[config.mk]
export PLATFORM = ihp-sg13g2
export DESIGN_NAME = interleaver_write_ctrl_flat
export DESIGN_NICKNAME = d
export VERILOG_FILES = /design/src/rtl/interleaver_write_ctrl_if.sv /design/src/rtl/interleaver_write_ctrl.sv /design/src/flat_wrapper.sv
export SDC_FILE = /design/constraint.sdc
export NUM_CORES = 1
export LEC_CHECK = 0
export ABC_CLOCK_PERIOD_IN_PS = 1500
export BUFFER_PORTS_ARGS = -buffer_cell sg13g2_buf_4
export CAP_MARGIN = 10
export CELL_PAD_IN_SITES_DETAIL_PLACEMENT = 2
export CELL_PAD_IN_SITES_GLOBAL_PLACEMENT = 2
export CORE_MARGIN = 30
export CORE_UTILIZATION = 35
export CTS_CLUSTER_DIAMETER = 150
export DETAILED_ROUTE_END_ITERATION = 10
export GPL_ROUTABILITY_DRIVEN = 0
export GPL_TIMING_DRIVEN = 0
export PLACE_DENSITY = 0.81
export SETUP_SLACK_MARGIN = 0.4
export SYNTH_ARGS = -nofsm -noshare
export SYNTH_HDL_FRONTEND = slang
export SYNTH_SLANG_ARGS = --single-unit
[constraint.sdc]
create_clock -name clk -period 1.5 [get_ports clk]
set_input_delay 0.15 -clock clk [delete_from_list [all_inputs] [get_ports clk]]
set_output_delay 0.15 -clock clk [all_outputs]
set_load 0.01 [all_outputs]
[src/rtl/interleaver_write_ctrl_if.sv]
// -----------------------------------------------------------------------------
// interleaver_write_ctrl_if
// Bundles the serial input handshake, the RAM write port and the bank
// hand-off signals between the interleaver write controller and its
// neighbours (bit source, RAM, read controller).
//
// Signals:
//   data_in    serial input bit
//   valid_in   data_in valid
//   ready_in   controller can accept data_in this cycle
//   wraddress  RAM write address (ADDR_W bits)
//   wrdata     RAM write data
//   wren       RAM write enable
//   valid_out  a complete bank is available to the reader
//   rd_bank    bank the reader must consume (0=A, 1=B)
//   rd_release one-cycle pulse: current rd_bank fully read
//
// Modports:
//   master  the environment side (source, RAM, reader)
//   slave   the write controller
// -----------------------------------------------------------------------------
interface interleaver_write_ctrl_if #(
    parameter int ADDR_W = 9
);
    logic              data_in;
    logic              valid_in;
    logic              ready_in;
    logic [ADDR_W-1:0] wraddress;
    logic              wrdata;
    logic              wren;
    logic              valid_out;
    logic              rd_bank;
    logic              rd_release;

    modport master (
        output data_in, valid_in, rd_release,
        input  ready_in, wraddress, wrdata, wren, valid_out, rd_bank
    );

    modport slave (
        input  data_in, valid_in, rd_release,
        output ready_in, wraddress, wrdata, wren, valid_out, rd_bank
    );
endinterface

[src/rtl/interleaver_write_ctrl.sv]
// -----------------------------------------------------------------------------
// interleaver_write_ctrl
// Write side of the ping-pong interleaver buffer. Serial bits accepted over a
// valid/ready handshake are written into a 2*BLOCK_SIZE dual-port RAM, bank A
// at 0..BLOCK_SIZE-1 and bank B at BLOCK_SIZE..2*BLOCK_SIZE-1. Completed banks
// are published to the read controller, which hands them back with rd_release.
//
// Ports:
//   clk     single clock, rising edge
//   resetN  asynchronous, active-low reset
//   bus     interleaver_write_ctrl_if.slave (handshake, RAM port, bank hand-off)
//
// Parameters:
//   BLOCK_SIZE  entries per bank
//   ADDR_W      RAM address width, 2*BLOCK_SIZE <= 2**ADDR_W
// -----------------------------------------------------------------------------
module interleaver_write_ctrl #(
    parameter int BLOCK_SIZE = 192,
    parameter int ADDR_W     = 9
) (
    input  logic                     clk,
    input  logic                     resetN,
    interleaver_write_ctrl_if.slave  bus
);

    localparam int PTR_W = (BLOCK_SIZE > 1) ? $clog2(BLOCK_SIZE) : 1;
    localparam logic [PTR_W-1:0]  LAST_PTR  = PTR_W'(BLOCK_SIZE - 1);
    localparam logic [ADDR_W-1:0] BANK_BASE = ADDR_W'(BLOCK_SIZE);

    typedef enum logic {
        FILL  = 1'b0,
        STALL = 1'b1
    } state_t;

    state_t            state;
    state_t            state_next;
    logic [PTR_W-1:0]  wr_ptr;
    logic              wr_bank;
    logic              rd_bank;
    logic [1:0]        full;
    logic [1:0]        full_next;
    logic              full_pend;
    logic              valid_q;
    logic [ADDR_W-1:0] addr_q;
    logic              data_q;
    logic              wren_q;

    logic              ready;
    logic              accept;
    logic              last_bit;
    logic              release_ok;
    logic [ADDR_W-1:0] wr_addr;

    assign ready      = (state == FILL);
    assign accept     = bus.valid_in && ready;
    assign last_bit   = accept && (wr_ptr == LAST_PTR);
    // A release only counts once the reader has actually been told the bank is valid.
    assign release_ok = bus.rd_release && valid_q;
    assign wr_addr    = (wr_bank ? BANK_BASE : '0) + ADDR_W'(wr_ptr);

    assign bus.ready_in  = ready;
    assign bus.wraddress = addr_q;
    assign bus.wrdata    = data_q;
    assign bus.wren      = wren_q;
    assign bus.valid_out = valid_q;
    assign bus.rd_bank   = rd_bank;

    // Bank occupancy after this edge. The release is applied first so that a
    // block completing on the same edge sees the bank the reader just freed.
    // The FSM stalls only when the bank we are about to write into is still full.
    always_comb begin
        full_next  = full;
        state_next = state;
        if (release_ok) begin
            full_next[rd_bank] = 1'b0;
        end
        if (last_bit) begin
            full_next[wr_bank] = 1'b1;
        end
        case (state)
            FILL: begin
                if (last_bit && full_next[~wr_bank]) begin
                    state_next = STALL;
                end
            end
            STALL: begin
                if (!full_next[wr_bank]) begin
                    state_next = FILL;
                end
            end
            default: state_next = FILL;
        endcase
    end

    // State, occupancy and the write pointer / bank selection.
    always_ff @(posedge clk or negedge resetN) begin
        if (!resetN) begin
            state   <= FILL;
            full    <= 2'b00;
            wr_ptr  <= '0;
            wr_bank <= 1'b0;
        end else begin
            state <= state_next;
            full  <= full_next;
            if (accept) begin
                if (last_bit) begin
                    wr_ptr  <= '0;
                    wr_bank <= ~wr_bank;
                end else begin
                    wr_ptr <= wr_ptr + 1'b1;
                end
            end
        end
    end

    // Registered RAM write port; address and data hold when nothing is accepted.
    always_ff @(posedge clk or negedge resetN) begin
        if (!resetN) begin
            wren_q <= 1'b0;
            addr_q <= '0;
            data_q <= 1'b0;
        end else begin
            wren_q <= accept;
            if (accept) begin
                addr_q <= wr_addr;
                data_q <= bus.data_in;
            end
        end
    end

    // valid_out trails full[rd_bank] by two registers so the RAM write of the
    // last bit lands before the reader is told. A release flushes both stages,
    // otherwise the stale flag of the old bank would leak through one cycle later.
    always_ff @(posedge clk or negedge resetN) begin
        if (!resetN) begin
            rd_bank   <= 1'b0;
            full_pend <= 1'b0;
            valid_q   <= 1'b0;
        end else if (release_ok) begin
            rd_bank   <= ~rd_bank;
            full_pend <= 1'b0;
            valid_q   <= 1'b0;
        end else begin
            full_pend <= full[rd_bank];
            valid_q   <= full_pend;
        end
    end

endmodule

[src/flat_wrapper.sv]
// flat-port wrapper written by rule: the top's interface ports become plain ports
module interleaver_write_ctrl_flat 
#(
    parameter int BLOCK_SIZE = 192,
    parameter int ADDR_W     = 9
)
  (clk, resetN, bus_data_in, bus_valid_in, bus_rd_release, bus_ready_in, bus_wraddress, bus_wrdata, bus_wren, bus_valid_out, bus_rd_bank);
  interleaver_write_ctrl_if #(.ADDR_W(ADDR_W)) bus_i ();
  input  logic clk;
  input  logic resetN;
  input wire logic [$bits(bus_i.data_in)-1:0] bus_data_in;
  input wire logic [$bits(bus_i.valid_in)-1:0] bus_valid_in;
  input wire logic [$bits(bus_i.rd_release)-1:0] bus_rd_release;
  output wire logic [$bits(bus_i.ready_in)-1:0] bus_ready_in;
  output wire logic [$bits(bus_i.wraddress)-1:0] bus_wraddress;
  output wire logic [$bits(bus_i.wrdata)-1:0] bus_wrdata;
  output wire logic [$bits(bus_i.wren)-1:0] bus_wren;
  output wire logic [$bits(bus_i.valid_out)-1:0] bus_valid_out;
  output wire logic [$bits(bus_i.rd_bank)-1:0] bus_rd_bank;
  assign bus_i.data_in = bus_data_in;
  assign bus_i.valid_in = bus_valid_in;
  assign bus_i.rd_release = bus_rd_release;
  assign bus_ready_in = bus_i.ready_in;
  assign bus_wraddress = bus_i.wraddress;
  assign bus_wrdata = bus_i.wrdata;
  assign bus_wren = bus_i.wren;
  assign bus_valid_out = bus_i.valid_out;
  assign bus_rd_bank = bus_i.rd_bank;
  interleaver_write_ctrl #(.BLOCK_SIZE(BLOCK_SIZE), .ADDR_W(ADDR_W)) u_core (.clk(clk), .resetN(resetN), .bus(bus_i));
endmodule
### Yosys cells after proc, flatten, opt, wreduce, memory -nomap -nowiden

Index checks and enable logic that the tools add are counted.
Widths: inputs -> output; s select.

| cells by class | value |
|---|---|
| add/subtract/negate cells | 2 |
| $lt $le $gt $ge | 5 |
| reductions and logical operators | 7 |
| mux-type cells | 19 |
| eq/ne operators | 1 |
| bitwise gates (word level) | 6 |

Operators by type and width:

| operator | count |
|---|---|
| $mux 8 | 2 |
| $mux 1 | 12 |
| $add 9x8->9 | 1 |
| $add 8x1->8 const B | 1 |
| $eq 8x8->1 const B | 1 |
| $logic_and 1x1->1 | 6 |
| $lt 1x2->1 const B | 3 |
| $mux 2 | 2 |
| $not 1->1 | 3 |
| $and 2x2->2 | 1 |
| $demux 1 s1 | 2 |
| $ge 1x1->1 const B | 2 |
| $not 2->2 | 1 |
| $or 2x2->2 | 1 |
| $pmux 1 s2 | 1 |
| $reduce_and 2->1 | 1 |

| word-level totals | value |
|---|---|
| input bits | 5 |
| register bits after elaboration | 26 |
| output and inout bits | 14 |
| word-level logic and storage cells | 50 |

### Logic depth before layout (Yosys ltp)

| depth | value |
|---|---|
| depth after elaboration | 14 |
| depth in mapped cells | 6 |
| mapped depth without buffers | 5 |

### Worst setup path before layout

No wires, ideal clock.

| timing | value |
|---|---|
| kind | flip-flop to flip-flop |
| start point | reg u_core.wr_ptr[1] |
| end point | reg u_core.state |
| data arrival time | 0.836 ns |
| slack | 0.538 ns |
| setup time | 0.126 ns |
| clock period less this slack | 0.962 ns |
| data required time | 1.374 ns |
| stages on the path, launching flop included | 5 |
| cells stage by stage | dfrbpq_1 > nand4_1 > nor4_2 > a221oi_1 > a21oi_1 |

| between the ends | value |
|---|---|
| word-level cells in the longest chain between the ends | 8 |
| elaborated cells between the ends (all ways) | 11 |

Ends and longest elaborated chain:

| item | RTL line | source |
|---|---|---|
| start, declared | interleaver_write_ctrl.sv:37 | `logic [PTR_W-1:0] wr_ptr;` |
| start signal, assigned | interleaver_write_ctrl.sv:110 | `wr_ptr <= wr_ptr + 1'b1;` |
| $eq 8x8->1 (*) | interleaver_write_ctrl.sv:56 | `assign last_bit = accept && (wr_ptr == LAST_PTR);` |
| $logic_and 1x1->1 (*) | interleaver_write_ctrl.sv:56 |  |
| $mux 2 | interleaver_write_ctrl.sv:77 | `if (last_bit) begin` |
| $mux 1 (not written as such) (2 in a row) | interleaver_write_ctrl.sv:82 | `if (last_bit && full_next[~wr_bank]) begin` |
| $logic_and 1x1->1 | interleaver_write_ctrl.sv:82 |  |
| $mux 1 | interleaver_write_ctrl.sv:82 |  |
| $pmux 1 s2 (*) | interleaver_write_ctrl.sv:80 | `case (state)` |
| via u_core.state_next | interleaver_write_ctrl.sv:36 | `state_t state_next;` |
| end signal, assigned | interleaver_write_ctrl.sv:103 | `state <= state_next;` |
| end, declared | interleaver_write_ctrl.sv:35 | `state_t state;` |

Mark *: on every way through the listed nets, which the timed path passes. The rest lies on a longest branch. The select of a mux whose other input is x is not followed.
A chain may end at the register's enable or synchronous reset.

### Final worst setup path

| timing | value |
|---|---|
| start point | reg u_core.wr_ptr[3] |
| end point | reg u_core.wr_bank |

| between the ends | value |
|---|---|
| word-level cells in the longest chain between the ends | 3 |

Ends and longest elaborated chain:

| item | RTL line | source |
|---|---|---|
| $eq 8x8->1 | interleaver_write_ctrl.sv:56 |  |
| $logic_and 1x1->1 | interleaver_write_ctrl.sv:56 |  |
| $reduce_and 2->1 (no source line) | -- |  |
| end signal, assigned | interleaver_write_ctrl.sv:108 | `wr_bank <= ~wr_bank;` |
| end, declared | interleaver_write_ctrl.sv:38 | `logic wr_bank;` |

No other way between the ends.

==> metrics.yaml <==
status: "finished, final reports clean"
finalCriticalPeriod_ps: 1050
synth_area_leaders: "dfrbpq_1, xnor2_1, mux2_1"
synthTopCellsByCount: "dfrbpq_1, xnor2_1, nor2_1"
numCtsBuffers: 5
slew-limit-headroom: 0.904
hold-worst-slack_ps: 125
cts_tree: "built"
firstDrtPassIters: 3
n_antenna_cell: 0
fin_skew_ps: 4.93
hold_start: "bus_rd_release"
vdd_drop_max_v: 0.00694
yosys_warnings: 1
place.port_buffers: 18
reg2reg_depth: 5
seqPwrFrac: 0.669
switching_power_uw: 412
r2r_end: "u_core.wr_bank"
drv_cap: 0
n_fill_cell: 345
rows: 19
viasPerCell: 5.97
grt_overflow: 0
r2r_slack_ps: 450
cp-start-kind: "flip-flop"
postPlaceCellArea_um2: 2250
cts_hold_buf: 0
initial_core_util: 0.365
grt_usage: 0.0293
hold_path_end: "u_core.full_pend"
ys_types: 22
worst_pin_slew_ps: 240
cp_max_fo: 3
p_leak_nw: 195
end_kind: "flip-flop"
critPathKind: "flip-flop to flip-flop"
dieArea_um2: 18100
syn2layout_area_growth_pct: 21.8
min_path_cells: 2
drt.antenna.violating_nets: 0
power_density_nw_per_um2: 830
drc: 0
finalHoldViolCount: 0
metal3_length_mm: 1.66
core-area_um2: 5340
fin_crit_sh: 0.703
drive_gt1_frac: 0.270
syn-num-nets: 93
switching_share: 0.209
synth_top_area_frac: 0.652
setup_viol: 0
hold_class: "input port to flip-flop"
cts.sinks: 26
fmax_mhz: 948
r2r-start: "u_core.wr_ptr[3]"
power_frac_comb: 0.191
grt_max_degree: 9
routedWlPerCell_um: 30.5
dp_hpwl_mm: 2.73
crit_required_ps: 1570
drv_fanout: 0
grt_pass1_wl_mm: 5.67
seq_area_um2: 1280
io_pins: 19
path_clk_slew_ps: 50
grt_pass1_vias: 811
fin_area_um2: 2380
chipHeight_um: 135
antenna_found_initial: 0
internal_power_mw: 1.56
crit_arrival_ps: 1120
synth.most_common_cell: "dfrbpq_1"
slew_viol_final: 0
seq_area_frac_synth: 0.652
tns_ps: 0
worstSkewPairLatency_ps: 200
ys_seq_elements: 26
synth_top_area_cell: "dfrbpq_1"
dieWidth_um: 135
dr_total_vias: 728
syn_area_um2: 1950
wirelength_mm: 3.72
cts_buffer_depth: 2
wl_metal4_um: 19
avgSynthCellArea_um2: 22.2
drt_first_iter_violations: 20
synth_top_flop_cell: "dfrbpq_1"
root_buffer: "buf_4"
cts.htree.levels: 2
syn_inst: 88
tap_cells: 0
metal2_length_mm: 2.04
fin_nets: 127
clock_power_share: 0.139
multi_input_area_um2: 633
rsz0062_at_grt: "false"
[final cells by class]
cell class              count  share of cell area
plain buffers               1             0.00381
clock buffers               5              0.0305
flip-flops and latches     26               0.538
multi-input cells          54               0.266
clock inverters             2             0.00458
inverters                   7              0.0183
repair buffers             27               0.139
[state kept, by name, indices dropped and copies added, names as in the netlist]
register / cells
u_core.bus.wren: 1
u_core.full: 2
u_core.wr_bank: 1
u_core.wr_ptr: 8
u_core.bus.wrdata: 1
u_core.bus.valid_out: 1
u_core.state: 1
u_core.full_pend: 1
u_core.bus.wraddress: 9
u_core.bus.rd_bank: 1
[routing by layer]
metal   vias to the layer above  share of wire  global-route usage
Metal3                        6           0.45              0.0492
Metal4                        0         0.0051                   0
Metal2                      339           0.55              0.0703
Metal5                        -              0                   0
Metal1                      383              -                   -
[metrics by stage]
stage          setup WS (ps)  cells  utilization  total power, mW
2_1_floorplan            538     88            -             1.48
3_3_place_gp             354    106        0.414             1.67
3_5_place_dp             324    111        0.421             1.70
4_1_cts                  408    120        0.440             1.99
5_1_grt                  389    122        0.445             2.06
6_report                 445    122        0.445             1.97
[how the worst max path moves through the flow]
stage / startpoint / end / depth (start not counted)
final: u_core.wr_ptr[3] / u_core.wr_bank / 5
after CTS: u_core.wr_ptr[0] / u_core.wr_ptr[7] / 5
after detailed placement: u_core.wr_ptr[1] / u_core.state / 4
after global placement: u_core.wr_ptr[1] / u_core.state / 4
after floorplan: u_core.wr_ptr[1] / u_core.state / 4
after global routing: u_core.wr_ptr[3] / u_core.full[1] / 5
[cells by family (layout without fill, tap and decap cells)]
group,count (synthesis),in the layout,synth area share
simple gates,26,26,0.123
flops,26,26,0.652
mux,7,7,0.0660
xor+xnor,10,10,0.0744
buf+inv,8,42,0.0251
compound gates,11,11,0.0594
[critical path, cell delays in order (launching register included)]
cell and delay [ps]:
dfrbpq_1 230, nand4_1 160, buf_1 120, nor4_2 190, buf_2 140, xnor2_1 90
[power by group through the flow]
stage / clock network, mW / registers [mW] / logic, mW
finish: 0.275 / 1.32 / 0.378
global route: 0.308 / 1.34 / 0.417
CTS: 0.287 / 1.31 / 0.389
detailed placement: 0 / 1.33 / 0.377
global placement: 0 / 1.31 / 0.360
floorplan: 0 / 1.31 / 0.165
[timing repair]
item                       4_1_cts  5_1_grt
gates resized for setup          2        4
setup buffers                    2        2
pin swaps                        1        3
setup endpoints to repair       10        8
[cell usage in the layout (no fill, tap or decap), types with 2 or more instances in the layout]
master and count:
buf_4 23, dfrbpq_1 23, inv_1 8, xnor2_1 8, nor2_1 7, buf_1 7, mux2_1 6, nand2_1 4
buf_2 3, nand4_1 3, and2_1 3, a21oi_1 3, o21ai_1 3, dfrbpq_2 3, nand2b_1 2, nand3b_1 2
a21o_1 2, nand3_1 2, a22oi_1 2, xor2_1 2
Power figures use the tool's default switching activity.
